File: src/rtl/riscv_pkg.sv
// riscv_pkg: opcode constants, next-PC select encodings and fetch state enum
package riscv_pkg;
    localparam logic [6:0] OP_LUI    = 7'b0110111;
    localparam logic [6:0] OP_AUIPC  = 7'b0010111;
    localparam logic [6:0] OP_JAL    = 7'b1101111;
    localparam logic [6:0] OP_JALR   = 7'b1100111;
    localparam logic [6:0] OP_BRANCH = 7'b1100011;
    localparam logic [6:0] OP_LOAD   = 7'b0000011;
    localparam logic [6:0] OP_STORE  = 7'b0100011;
    localparam logic [6:0] OP_IMM    = 7'b0010011;
    localparam logic [6:0] OP_REG    = 7'b0110011;
    localparam logic [31:0] INSTR_NOP = 32'h0000_0013;
    localparam logic [1:0] PCSRC_PLUS4  = 2'b00;
    localparam logic [1:0] PCSRC_TARGET = 2'b01;
    localparam logic [1:0] PCSRC_ALU    = 2'b10;
    typedef enum logic [1:0] {S_REQ, S_WAIT, S_HOLD, S_FAULT} fetch_state_t;
endpackage

File: src/rtl/fetch_unit_if.sv
// fetch_unit_if: instruction-memory request/response bus
interface fetch_unit_if;
    logic        imem_req_valid;
    logic        imem_req_ready;
    logic [31:0] imem_addr;
    logic        imem_rsp_valid;
    logic [31:0] imem_rsp_data;
    modport master (output imem_req_valid, imem_addr, input imem_req_ready, imem_rsp_valid, imem_rsp_data);
    modport slave  (input imem_req_valid, imem_addr, output imem_req_ready, imem_rsp_valid, imem_rsp_data);
endinterface

File: src/rtl/pc_next_mux.sv
// pc_next_mux: combinational next-PC select
module pc_next_mux
    import riscv_pkg::*;
(
    input  logic [1:0]  pcsrc,
    input  logic [31:0] pcplus4,
    input  logic [31:0] pctarget,
    input  logic [31:0] aluresult,
    output logic [31:0] pc_next
);
    assign pc_next = pcsrc == PCSRC_TARGET ? pctarget :
                     pcsrc == PCSRC_ALU    ? aluresult : pcplus4;
endmodule

File: src/rtl/fetch_unit.sv
// fetch_unit: single-outstanding instruction fetch with held-instruction handshake
module fetch_unit
    import riscv_pkg::*;
#(
    parameter logic [31:0] RESET_PC = 32'h0000_0000
) (
    input  logic         clk,
    input  logic         reset,
    fetch_unit_if.master imem,
    output logic [31:0]  instr,
    output logic [31:0]  pc,
    output logic [31:0]  pcplus4,
    output logic         instr_valid,
    input  logic         instr_ready,
    input  logic [1:0]   pcsrc,
    input  logic [31:0]  pctarget,
    input  logic [31:0]  aluresult,
    output logic         fault,
    output logic [31:0]  instret
);
    fetch_state_t state, next;
    logic [31:0] fetch_pc, pc_next;
    logic consume, misaligned;
    pc_next_mux u_mux (
        .pcsrc     (pcsrc),
        .pcplus4   (pcplus4),
        .pctarget  (pctarget),
        .aluresult (aluresult),
        .pc_next   (pc_next)
    );
    assign pcplus4             = pc + 32'd4;
    assign instr_valid         = state == S_HOLD;
    assign consume             = instr_valid & instr_ready;
    assign misaligned          = pc_next[1:0] != 2'b00;
    assign imem.imem_req_valid = state == S_REQ && !reset;
    assign imem.imem_addr      = fetch_pc;
    always_comb begin
        next = state;
        case (state)
            S_REQ:   next = imem.imem_req_ready ? S_WAIT : S_REQ;
            S_WAIT:  next = imem.imem_rsp_valid ? S_HOLD : S_WAIT;
            S_HOLD:  next = !instr_ready ? S_HOLD : misaligned ? S_FAULT : S_REQ;
            default: next = S_FAULT;
        endcase
    end
    always_ff @(posedge clk) begin
        if (reset) begin
            state    <= S_REQ;
            fetch_pc <= RESET_PC;
            pc       <= RESET_PC;
            instr    <= INSTR_NOP;
            fault    <= 1'b0;
            instret  <= '0;
        end else begin
            state <= next;
            if (state == S_WAIT && imem.imem_rsp_valid) begin
                instr <= imem.imem_rsp_data;
                pc    <= fetch_pc;
            end
            // a misaligned target freezes fetch_pc so the faulting address stays visible
            if (consume) begin
                instret <= instret + 32'd1;
                if (misaligned) fault <= 1'b1;
                else fetch_pc <= pc_next;
            end
        end
    end
endmodule

File: src/flat_wrapper.sv
// flat-port wrapper written by rule: the top's interface ports become plain ports
module fetch_unit_flat import riscv_pkg::*;
#(
    parameter logic [31:0] RESET_PC = 32'h0000_0000
)
  (clk, reset, instr, pc, pcplus4, instr_valid, instr_ready, pcsrc, pctarget, aluresult, fault, instret, imem_imem_req_valid, imem_imem_addr, imem_imem_req_ready, imem_imem_rsp_valid, imem_imem_rsp_data);
  fetch_unit_if imem_i ();
  input  logic clk;
  input  logic reset;
  output logic [31:0] instr;
  output logic [31:0] pc;
  output logic [31:0] pcplus4;
  output logic instr_valid;
  input  logic instr_ready;
  input  logic [1:0] pcsrc;
  input  logic [31:0] pctarget;
  input  logic [31:0] aluresult;
  output logic fault;
  output logic [31:0] instret;
  output wire logic [$bits(imem_i.imem_req_valid)-1:0] imem_imem_req_valid;
  output wire logic [$bits(imem_i.imem_addr)-1:0] imem_imem_addr;
  input wire logic [$bits(imem_i.imem_req_ready)-1:0] imem_imem_req_ready;
  input wire logic [$bits(imem_i.imem_rsp_valid)-1:0] imem_imem_rsp_valid;
  input wire logic [$bits(imem_i.imem_rsp_data)-1:0] imem_imem_rsp_data;
  assign imem_imem_req_valid = imem_i.imem_req_valid;
  assign imem_imem_addr = imem_i.imem_addr;
  assign imem_i.imem_req_ready = imem_imem_req_ready;
  assign imem_i.imem_rsp_valid = imem_imem_rsp_valid;
  assign imem_i.imem_rsp_data = imem_imem_rsp_data;
  fetch_unit #(.RESET_PC(RESET_PC)) u_core (.clk(clk), .reset(reset), .imem(imem_i), .instr(instr), .pc(pc), .pcplus4(pcplus4), .instr_valid(instr_valid), .instr_ready(instr_ready), .pcsrc(pcsrc), .pctarget(pctarget), .aluresult(aluresult), .fault(fault), .instret(instret));
endmodule
File: config.mk
export PLATFORM = ihp-sg13g2
export DESIGN_NAME = fetch_unit_flat
export DESIGN_NICKNAME = d
export VERILOG_FILES = /design/src/rtl/riscv_pkg.sv /design/src/rtl/fetch_unit_if.sv /design/src/rtl/pc_next_mux.sv /design/src/rtl/fetch_unit.sv /design/src/flat_wrapper.sv
export SDC_FILE = /design/constraint.sdc
export NUM_CORES = 1
export LEC_CHECK = 0
export BUFFER_PORTS_ARGS = -buffer_cell sg13g2_buf_2
export CORE_AREA = 18 18 186 189
export DETAILED_ROUTE_END_ITERATION = 12
export DIE_AREA = 0 0 204 207
export GPL_TIMING_DRIVEN = 1
export PLACE_DENSITY = 0.77
export REMOVE_ABC_BUFFERS = 1
export SYNTH_ARGS = -nofsm -noshare
export SYNTH_HDL_FRONTEND = slang
export SYNTH_SLANG_ARGS = --single-unit
export TNS_END_PERCENT = 50
File: constraint.sdc
create_clock -name clk -period 1.2 [get_ports clk]
set_input_delay 0.12 -clock clk [delete_from_list [all_inputs] [get_ports clk]]
set_output_delay 0.12 -clock clk [all_outputs]
set_load 0.01 [all_outputs]
* After elaboration in Yosys (flattened, before gate mapping)
Cells that the tools add are included.
** Storage, ports and cells
- Input port bits :: 103
- Output and inout bits :: 163
- Flip-flop bits (word level) :: 131
** Cells by class
- Reductions and logical operators :: 7
- Mux-type cells :: 7
- Add/sub/neg operators :: 2
- Equality and inequality tests :: 4
- Bitwise gates (word level) :: 2
** Operator list (number)
- 2-to-1 mux 32 bit :: 2
- adder 32 x 1 -> 32 bit (second input constant) :: 1
- adder 32 x 3 -> 32 bit (second input constant) :: 1
- 2-to-1 mux 2 bit :: 3
- one-hot mux 2 bit (3 select lines) :: 1
- == test 2 x 1 -> 1 bit (second input constant) :: 2
- == test 2 bit (second input constant) :: 2
- AND reduction 2 bit :: 2
- logical AND 1 bit :: 2
- logical NOT 2 bit :: 1
- nonzero test 2 bit :: 1
- AND 1 bit :: 1
- logical NOT 1 bit :: 1
- 2-to-1 mux 1 bit :: 1
- NOT 1 bit :: 1

* Depth between registers and ports, before layout
Gate-level depths: netlist of run 1.
- Word-level depth :: 7
- Depth in mapped cells :: 10
- Depth with buffers taken out :: 6

* By module
A second synthesis of run 1 with hierarchy kept.
** Second synthesis, totals
- Cell total of the unflattened synthesis :: 835
- Area, all modules :: 14079.7 µm²
** Modules (own cells, without submodules)
- fetch_unit :: sequential area each 6417.5 µm², cells an instance 728, times used 1, area an instance 11976.9 µm²
- pc_next_mux :: sequential area each 0.0 µm², cells an instance 107, times used 1, area an instance 2102.9 µm²

* Worst setup path after synthesis of run 1
OpenSTA, ideal clock, no wires.
- Path type :: reg2reg
- Start point :: register u_core.pc[2]
- End point :: register u_core.fetch_pc[30] (netlist: u_core.imem.imem_addr[30])
- Path buffers :: 3
- Data arrival time :: 1.339 ns
- Period minus slack after synthesis :: 1.463 ns
- Path slack :: -0.263 ns
- Cell stages (with the launch flop) :: 10
- Library setup time :: 0.125 ns
- Required time :: 1.075 ns
- Path through :: dfrbpq_1 > buf_8 > nand4_1 > buf_4 > or4_2 > buf_4 > nor4_1 > xor2_1 > a22oi_1 > a21oi_1
** Between the ends
- Cells in the longest elaborated chain, start to end :: 3
** RTL lines
- from (decl) :: RTL line fetch_unit.sv:11 : output logic [31:0] pc,
- from (signal assigned) :: RTL line fetch_unit.sv:58 : pc <= fetch_pc;
- adder 32 x 3 -> 32 bit :: RTL line fetch_unit.sv:31 : assign pcplus4 = pc + 32'd4;
- net pcplus4[30] :: RTL line flat_wrapper.sv:12 : output logic [31:0] pcplus4;
- 2-to-1 mux 32 bit :: RTL line pc_next_mux.sv:12 : pcsrc == PCSRC_ALU ? aluresult : pcplus4;
- 2-to-1 mux 32 bit :: RTL line pc_next_mux.sv:11 : assign pc_next = pcsrc == PCSRC_TARGET ? pctarget :
- to (signal assigned) :: RTL line fetch_unit.sv:64 : else fetch_pc <= pc_next;
- to (decl) :: RTL line fetch_unit.sv:22 : logic [31:0] fetch_pc, pc_next;
The timed path passes the listed nets, and every way through them passes these cells.
A chain may end at the register's enable or synchronous reset.

* Worst setup path after layout of run 1
- Start point :: register u_core.pc[5]
- End point :: output pcplus4[31]
** Between the ends
- Cells in the longest elaborated chain, start to end :: 1
** RTL lines (RTL line)
- adder 32 x 3 -> 32 bit :: fetch_unit.sv:31
- to (decl) :: flat_wrapper.sv:12
No other way between the ends.

==> impl_metrics.env, run 1 <==
export IMPL_skew_ps=8.13
export IMPL_switching_share_pct=16.9
export IMPL_overflow=0
export IMPL_dp_hpwl_um=29900
export IMPL_seq_power_share_pct=48.5
export IMPL_fin_nets=1605
export IMPL_diodes=0
export IMPL_p_per_area_mw_per_mm2=614
export IMPL_place_ws_ps=-209
export IMPL_drv_fanout=1
export IMPL_drt_initial_drc_count=572
export IMPL_gp_congestion=0.584
export IMPL_coreArea_mm2=0.0285
export IMPL_critPathBufInv=2
export IMPL_arrival_ps=1590
export IMPL_final_setup_viol_count=76
export IMPL_cpMaxStageDelayCell="or4_2"
export IMPL_critPathCaptureType="output port"
export IMPL_syn2layout_area_growth_pct=56.0
export IMPL_netlist_area_leader_share_pct=49.3
export IMPL_cp_required_ps=1080
export IMPL_hp_class="in2reg"
export IMPL_synth_top_cells_by_area="dfrbpq_1 (49%), nand2_1 (9.4%), a21oi_1 (7.1%)"
export IMPL_final_common_cell="buf_2"
export IMPL_yosys_area_top_type="dfrbpq_1"
export IMPL_max_vdd_ir_drop_uv=16300
export IMPL_final_cells=1503
export IMPL_maxSlewHeadroom_pct=90.8
export IMPL_worst_slack_ps=-509
export IMPL_clockPowerShare_pct=44.7
export IMPL_violations="max-fanout violations, negative setup slack"
export IMPL_outcome="finished, violations left"
export IMPL_grt_pass1_vias=8230
export IMPL_final_hold_violation_count=0
export IMPL_ios=266
export IMPL_cts_sinks=131
export IMPL_wl_per_cell_um=26.6
export IMPL_viasPerCell=5.44
export IMPL_worstSetupPathType="reg2out"
export IMPL_synthCells=848
export IMPL_grt_pass1_wl_um=58900
export IMPL_seq_area_frac_synth_pct=49.3
export IMPL_track_usage_pct=12.4
export IMPL_ys_warn_count=1
export IMPL_synthFlopType="dfrbpq_1"
export IMPL_cp_top_family="simple AND/OR/NAND/NOR gates"
export IMPL_p_switching_mw=2.11
export IMPL_routed_wl_um=39900
export IMPL_fmaxAchievable_mhz=585
export IMPL_cp_max_fo=3
export IMPL_antenna_found_initial=0
export IMPL_fin_crit_sh_pct=142
export IMPL_die_y_um=207
export IMPL_rsz0062_at_grt="yes"
export IMPL_drv_cap=0
export IMPL_ys_ff_latch=131
export IMPL_combPwrFrac_pct=6.7
export IMPL_drc=0
export IMPL_drive_above_1_share_pct=28.5
export IMPL_worst_slew_pin_slew_ps=231
export IMPL_p_int_mw=10.4
export IMPL_synth_avg_cell_area_um2=15.4
export IMPL_cts_tree="built"
export IMPL_netlist_area_mm2=0.0130
export IMPL_cts_max_level=5
export IMPL_fin_crit_ps=1710
export IMPL_cts_clk_slew_worst_paths_ps=20
export IMPL_slew_violations=0
export IMPL_first_pass_iters=5
export IMPL_placementRows=45
export IMPL_regArea_mm2=0.00642
export IMPL_start_kind="register"
export IMPL_cpPeakStageDelay_ps=310
export IMPL_mostFrequentLayoutCells="buf_2 (301), buf_1 (170), nand2_1 (162)"
export IMPL_num_vias=8182
export IMPL_clockBufferDepth=3
export IMPL_grt_max_degree=17
export IMPL_clock_latency_ps=370
export IMPL_nWellTaps=0
export IMPL_synth_cell_types=34
export IMPL_antenna_left=0
export IMPL_fp_dieW_um=204
export IMPL_cp_cell_sequence="nand4_1 > or4_2 > buf_8 > nor4_2 > xor2_1 > buf_2"
export IMPL_cts_buffers=49
export IMPL_place_port_buffers=265
export IMPL_cts_root_buf="buf_8"
export IMPL_multiInputGateArea_mm2=0.00596
export IMPL_dieArea_mm2=0.0422
export IMPL_dp_cells=1361
export IMPL_fillers=1333
export IMPL_start_util_pct=45.7
export IMPL_p_leak_nw=666
worst paths after layout:
path                                              start                                      to  slack, ps  cells after the start
setup / recovery              u_core.pc[5]$_SDFFE_PP0P_                             pcplus4[31]       -510                      6
hold / removal                            aluresult[27]  u_core.imem.imem_addr[27]$_SDFFE_PP0P_         30                      3
setup reg to reg              u_core.pc[5]$_SDFFE_PP0P_  u_core.imem.imem_addr[23]$_SDFFE_PP0P_       -490                     13
hold reg to reg   u_core.imem.imem_addr[1]$_SDFFE_PP0P_   u_core.imem.imem_addr[1]$_SDFFE_PP0P_        280                      1
worst register-to-register path, stage delays in order (launching register included):
cell	delay, ps
dfrbpq_1	180
nand4_1	160
or4_2	310
buf_8	120
nor3_2	100
xor2_1	160
buf_1	100
buf_1	60
buf_1	60
buf_1	60
buf_1	70
buf_2	80
nand2_2	50
a21oi_2	70
synth_stat cells, types with 9 or more instances:
cell / count
xor2_1: 31
o21ai_1: 52
and2_1: 9
nand4_1: 16
inv_1: 31
a21oi_1: 102
dfrbpq_1: 131
nand2_1: 168
nand2b_1: 9
nand3_1: 29
buf_2: 12
nor2_1: 79
a221oi_1: 9
xnor2_1: 30
buf_1: 48
nor3_1: 19
a22oi_1: 11
layer usage:
| metal | global-route usage [%] | up-vias | routed length [um] |
|---|---|---|---|
| Metal1 | - | 4127 | - |
| Metal2 | 32.3 | 3702 | 20700 |
| Metal4 | 0.431 | 6 | 2350 |
| Metal3 | 18.7 | 347 | 16800 |
| Metal5 | 0 | - | 59 |
cells by family after synthesis:
logic type,after synthesis,synth area share [%]
DFF,131,49.3
buffers and inverters,102,6.38
AOI/OAI and AO/OA,177,13.0
other,1,0.0557
and+or+nand+nor,369,23.6
muxes,7,0.975
xor gates and xnor gates,61,6.80
stage by stage:
step	area, um2	util [%]	hold WS, ps	power, mW	setup TNS (ps)
finish	20300	71.3	26.6	12.5	-17130
global placement	17400	61.2	283	6.79	-3400
floorplan	13300	-	173	6.35	-32370
detailed placement	17400	61.2	282	6.81	-6660
global route	20300	71.3	21.6	12.8	-24010
CTS	20100	70.7	1.50	12.5	-16070
sequential cells by signal, summed over array words and instances, names as in the netlist:
name and cells:
u_core.instret 32, u_core.imem.imem_addr 32, u_core.fault 1, u_core.state 2
u_core.instr 32, u_core.pc 32
layout make-up:
| cell class | count | share of cell area [%] |
|---|---|---|
| Sequential cell | 131 | 31.6 |
| Multi-Input combinational cell | 614 | 29.3 |
| Clock buffer | 49 | 7.40 |
| Tie cell | 131 | 4.68 |
| Timing Repair Buffer | 544 | 26.0 |
| Inverter | 31 | 0.831 |
| Clock inverter | 3 | 0.0804 |
power by group through the flow:
| stage | clock network (mW) | logic, mW | registers, mW |
|---|---|---|---|
| 6_report | 5.58 | 0.841 | 6.05 |
| 5_1_grt | 5.83 | 0.911 | 6.05 |
| 4_1_cts | 5.61 | 0.807 | 6.05 |
| 3_5_place_dp | 0 | 0.713 | 6.09 |
| 3_3_place_gp | 0 | 0.700 | 6.09 |
| 2_1_floorplan | 0 | 0.248 | 6.11 |
timing repair:
action	CTS	global route
hold endpoints to repair	38	0
endpoints found under the setup margin	84	85
setup buffers	42	23
gates resized for setup	34	33
hold buffers	42	0
pin swaps	30	43
Note: power is estimated with default switching activity, not from simulation.
==> inputs of run 2 (changes only) <==
Settings changed: CELL_PAD_IN_SITES_DETAIL_PLACEMENT from default to 0, CELL_PAD_IN_SITES_GLOBAL_PLACEMENT from default to 2, CORE_AREA 18 18 186 189 to 18 18 231 234, DIE_AREA 0 0 204 207 to 0 0 249 252, PLACE_DENSITY 0.77 to default, PLACE_DENSITY_LB_ADDON from default to 0.1, TNS_END_PERCENT 50 to default.
==> run 2 against run 1 <==
  * The flow still finishes with violations (max-fanout violations, negative setup slack)
  * Clock power is 1% higher
  * Die area increased by 49%
  * Fmax fell by 2.5%
  * Count of clock-buffer cells in the layout did not move
  * Register-to-register slack is essentially flat
  * Hold slack hardly changed
  * Clock skew shrank 1.3 ps
  * Global-route usage fell by 3.7 points
  * Total power grew 0.50%
  * Routed wire length rose by 4.5%
  * Largest cell class unchanged
  * Highest routed layer is now Metal4
==> impl_metrics.env, run 2 (same netlist as run 1, synthesis figures left out) <==
export IMPL_outcome="finished, violations left"
export IMPL_violations="max-fanout violations, negative setup slack"
export IMPL_cts_max_level=5
export IMPL_dieArea_mm2=0.0627
export IMPL_cts_sinks=131
export IMPL_viasPerCell=4.90
export IMPL_fin_crit_sh_pct=146
export IMPL_max_vdd_ir_drop_uv=20700
export IMPL_holdWs_ps=27.0
export IMPL_cts_buffers=49
export IMPL_fin_nets=1640
export IMPL_gp_congestion=0.553
export IMPL_overflow=0
export IMPL_cp_required_ps=1080
export IMPL_diodes=0
export IMPL_drv_fanout=1
export IMPL_first_pass_iters=4
export IMPL_p_int_mw=10.4
export IMPL_ios=266
export IMPL_final_hold_violation_count=0
export IMPL_dp_hpwl_um=33300
export IMPL_cpPeakStageDelay_ps=280
export IMPL_fp_dieW_um=249
export IMPL_rsz0062_at_grt="yes"
export IMPL_drt_initial_drc_count=297
export IMPL_regArea_mm2=0.00642
export IMPL_fin_area_mm2=0.0210
export IMPL_worst_slew_pin_slew_ps=272
export IMPL_num_vias=7542
export IMPL_final_setup_viol_count=68
export IMPL_fmaxAchievable_mhz=570
export IMPL_post_dp_cell_area_mm2=0.0175
export IMPL_start_kind="register"
export IMPL_worstSetupPathType="reg2out"
export IMPL_cp_cell_sequence="nand4_1 > buf_2 > or4_2 > buf_8 > buf_1 > nor4_2 > xor2_1 > buf_2"
export IMPL_wl_per_cell_um=27.1
export IMPL_cp_max_fo=4
export IMPL_grt_pass1_wl_um=60900
export IMPL_cts_clk_slew_worst_paths_ps=30
export IMPL_syn2layout_area_growth_pct=61.4
export IMPL_antenna_left=0
export IMPL_fillers=2840
export IMPL_drive_above_1_share_pct=31.3
export IMPL_clockPowerShare_pct=45.0
export IMPL_critPathBufInv=4
export IMPL_hp_class="in2reg"
export IMPL_final_common_cell="buf_2"
export IMPL_fin_crit_ps=1750
export IMPL_grt_max_degree=17
export IMPL_critPathCaptureType="output port"
export IMPL_antenna_found_initial=0
export IMPL_mostFrequentLayoutCells="buf_2 (318), buf_1 (170), nand2_1 (158)"
export IMPL_slew_violations=0
export IMPL_worst_slack_ps=-553
export IMPL_p_per_area_mw_per_mm2=596
export IMPL_grt_pass1_vias=8098
export IMPL_drv_cap=0
export IMPL_clock_latency_ps=370
export IMPL_die_y_um=252
export IMPL_seq_power_share_pct=48.2
export IMPL_cpMaxStageDelayCell="or4_2"
export IMPL_place_port_buffers=265
export IMPL_cts_tree="built"
export IMPL_skew_ps=6.87
export IMPL_cp_top_family="simple AND/OR/NAND/NOR gates"
export IMPL_drc=0
export IMPL_cts_root_buf="buf_8"
export IMPL_maxSlewHeadroom_pct=89.1
export IMPL_p_leak_nw=1620
export IMPL_nWellTaps=0
export IMPL_arrival_ps=1630
export IMPL_coreArea_mm2=0.0450
export IMPL_p_total_mw=12.5
export IMPL_clockBufferDepth=3
export IMPL_routed_wl_um=41700
export IMPL_multiInputGateArea_mm2=0.00607
export IMPL_placementRows=56
export IMPL_p_switching_mw=2.16
export IMPL_switching_share_pct=17.2
export IMPL_start_util_pct=28.9
export IMPL_combPwrFrac_pct=6.8
export IMPL_track_usage_pct=8.67
export IMPL_crit_path_frequent_cell="buf_2"
[run 2: cell count changes in the layout (fill, tap and decap cells not counted), moves of 7 or more]
cell,before,now
buf_2,301,318
buf_8,54,64
a21oi_1,97,90
a21oi_2,6,13
[run 2: cell type report]
cell class	count	share of cell area, %
Multi-Input combinational cell	614	28.8
Sequential cell	131	30.5
Inverter	31	0.837
Tie cell	131	4.52
Clock inverter	3	0.0777
Timing Repair Buffer	579	28.0
Clock buffer	49	7.15
[run 2: metal layers]
layer | routed length, um | track usage, %
Metal2 | 22500 | 20.9
Metal3 | 18700 | 14.3
Metal4 | 540 | 0.136
Metal5 | 0 | 0
[run 2: worst paths after layout]
check                       startpoint  slack, ps                                      to  cells past startpoint
max reg2reg  u_core.pc[4]$_SDFFE_PP0P_       -500  u_core.imem.imem_addr[30]$_SDFFE_PP0P_                     14
min reg2reg  u_core.fault$_SDFFE_PP0P_        290               u_core.fault$_SDFFE_PP0P_                      2
max          u_core.pc[4]$_SDFFE_PP0P_       -550                             pcplus4[31]                      8
min                      aluresult[10]         30  u_core.imem.imem_addr[10]$_SDFFE_PP0P_                      4
[run 2: tightest hold or removal path: cells and delay by family]
kind / cells / cell delay (ps)
simple gates: 2 / 140
buf+inv: 1 / 60
compound gates: 1 / 50
[run 2: metrics by stage]
stage                     setup TNS (ps)  worst slack (ps)  util (%)  instances
after floorplan                   -32370              -458         -        907
after global placement             -8080              -253      39.0       1373
after detailed placement           -8410              -245      39.0       1373
after CTS                         -17900              -539      45.5       1523
after global routing              -25050              -660      46.7       1538
final                             -17870              -553      46.7       1538
[run 2: power by group through the flow]
stage / Clock [mW] / Sequential (mW) / Combinational (mW)
5_1_grt: 5.97 / 6.05 / 0.946
3_5_place_dp: 0 / 6.09 / 0.750
2_1_floorplan: 0 / 6.11 / 0.248
4_1_cts: 5.73 / 6.04 / 0.846
6_report: 5.64 / 6.05 / 0.852
3_3_place_gp: 0 / 6.09 / 0.750
[run 2: timing repair]
item | in CTS | in global routing
hold buffers | 44 | 0
gates resized for setup | 51 | 73
setup buffers | 85 | 36
cloned | 0 | 0
endpoints found under the hold margin | 39 | 0
pin swaps | 56 | 45
endpoints found under the setup margin | 79 | 97
==> inputs of run 3 (changes only) <==
Settings changed: CORE_AREA 18 18 231 234 to 18 18 199 273, DIE_AREA 0 0 249 252 to 0 0 217 291.
==> run 3 against run 2 <==
  * The flow still finishes with violations (max-fanout violations, negative setup slack)
  * Clock skew up 2.1 ps
  * Sequential share of layout area down 0.16 points
  * Global-route usage up 0.21 points
  * Critical path depth down 1
  * First-iteration DRC count up 7.4%
  * Largest cell class unchanged
  * Highest routed layer unchanged
==> impl_metrics.env, run 3 (same netlist as run 1, synthesis figures left out) <==
export IMPL_antenna_left=0
export IMPL_place_port_buffers=265
export IMPL_grt_max_degree=17
export IMPL_viasPerCell=4.94
export IMPL_diodes=0
export IMPL_p_leak_nw=1670
export IMPL_skew_ps=8.96
export IMPL_dp_cells=1384
export IMPL_fin_area_mm2=0.0212
export IMPL_outcome="finished, violations left"
export IMPL_cts_root_buf="buf_8"
export IMPL_drv_fanout=1
export IMPL_post_dp_cell_area_mm2=0.0177
export IMPL_final_hold_violation_count=0
export IMPL_overflow=0
export IMPL_mostFrequentLayoutCells="buf_2 (304), buf_1 (173), nand2_1 (159)"
export IMPL_cts_max_level=5
export IMPL_clockBufferDepth=3
export IMPL_dp_hpwl_um=33800
export IMPL_violations="max-fanout violations, negative setup slack"
export IMPL_num_vias=7579
export IMPL_fillers=2865
export IMPL_cts_sinks=131
export IMPL_maxSlewHeadroom_pct=90.5
export IMPL_grt_most_used_layer="Metal2"
export IMPL_dieArea_mm2=0.0631
export IMPL_cts_tree="built"
export IMPL_rsz0062_at_grt="yes"
export IMPL_gp_congestion=0.568
export IMPL_wl_metal3_um=18400
export IMPL_fin_crit_ps=1740
export IMPL_start_kind="register"
export IMPL_start_util_pct=28.5
export IMPL_drive_above_1_share_pct=31.5
export IMPL_placementRows=67
export IMPL_drt_initial_drc_count=319
export IMPL_grt_util_metal3_pct=13.8
export IMPL_grt_util_metal4_pct=0
export IMPL_ios=266
export IMPL_fin_crit_sh_pct=145
export IMPL_p_total_mw=12.5
export IMPL_routed_wl_um=42500
export IMPL_grt_pass1_wl_um=62100
export IMPL_final_common_cell="buf_2"
export IMPL_worst_slew_pin_slew_ps=237
export IMPL_arrival_ps=1620
export IMPL_gr_usage_metal2_pct=22.7
export IMPL_fp_dieW_um=217
export IMPL_critPathCaptureType="output port"
export IMPL_wl_per_cell_um=27.8
export IMPL_final_cells=1533
export IMPL_final_setup_viol_count=63
export IMPL_antenna_found_initial=0
export IMPL_first_pass_iters=6
export IMPL_coreArea_mm2=0.0457
export IMPL_cp_required_ps=1080
export IMPL_route_metal4_wl_um=550
export IMPL_drv_cap=0
export IMPL_fmaxAchievable_mhz=576
export IMPL_clock_latency_ps=370
export IMPL_wl_metal2_um=23600
export IMPL_drc=0
export IMPL_cts_buffers=49
export IMPL_track_usage_pct=8.88
export IMPL_fin_nets=1635
export IMPL_p_per_area_mw_per_mm2=592
export IMPL_syn2layout_area_growth_pct=62.5
export IMPL_grt_pass1_vias=8063
export IMPL_worst_slack_ps=-536
export IMPL_max_vdd_ir_drop_uv=9110
export IMPL_slew_violations=0
export IMPL_nWellTaps=0
export IMPL_die_y_um=291
export IMPL_hp_class="in2reg"
export IMPL_fin_tns_setup_ps=-18020
export IMPL_cp_max_fo=6
export IMPL_cts_clk_slew_worst_paths_ps=20
export IMPL_worstSetupPathType="reg2out"
-- run 3: cell count changes in the layout (fill, tap and decap cells not counted), moves of 4 or more --
cell      change
dfrbpq_1      -4
dfrbpq_2      +4
buf_2        -14
buf_8         +6
-- run 3: critical path: stages (launching register included) --
cell	delay [ps]
dfrbpq_1	180
nand3_1	120
buf_1	100
or4_2	330
buf_8	120
nor4_2	120
xor2_1	160
buf_2	110
-- run 3: through the flow --
stage | utilization (%) | setup slack, ps | hold WS, ps
CTS | 45.3 | -579 | 0.527
detailed placement | 38.7 | -272 | 281
global route | 46.3 | -673 | 0.548
floorplan | - | -458 | 173
finish | 46.3 | -536 | 26.8
global placement | 38.6 | -234 | 276
-- run 3: power breakdown --
group | total [mW] | switching [mW] | internal [mW]
clock network | 5.61 | 1.66 | 3.96
logic | 0.858 | 0.450 | 0.408
registers | 6.05 | 0.0324 | 6.02
-- run 3: layout make-up --
class,instances,area [um2],share of cell area (%)
clock inverter,3,16.3,0.0772
inverter,31,172,0.814
multi-input combinational,614,6070,28.7
clock buffer,49,1500,7.11
sequential,131,6430,30.4
tie,131,951,4.49
timing repair buffer,574,6020,28.4
-- run 3: worst paths after layout --
kind	from	end	slack [ps]	depth (start not counted)
worst max register to register	u_core.pc[13]$_SDFFE_PP0P_	u_core.imem.imem_addr[21]$_SDFFE_PP0P_	-280	9
worst min-delay path	pctarget[26]	u_core.imem.imem_addr[26]$_SDFFE_PP0P_	30	3
worst max-delay path	u_core.pc[13]$_SDFFE_PP0P_	pcplus4[26]	-540	7
worst min register to register	u_core.imem.imem_addr[1]$_SDFFE_PP0P_	u_core.imem.imem_addr[1]$_SDFFE_PP0P_	280	1
-- run 3: timing repair --
action	in CTS	in global routing
pin swaps	58	58
gates resized for setup	81	66
endpoints found under the setup margin	88	119
setup buffers	55	30
hold buffers	41	0
endpoints found under the hold margin	38	0
-- run 3: routing by layer --
metal   up-vias  part of all wire, %
Metal1     4191                    -
Metal2     3314                   55
Metal5        -                    0
Metal3       74                   43
Metal4        0                  1.3
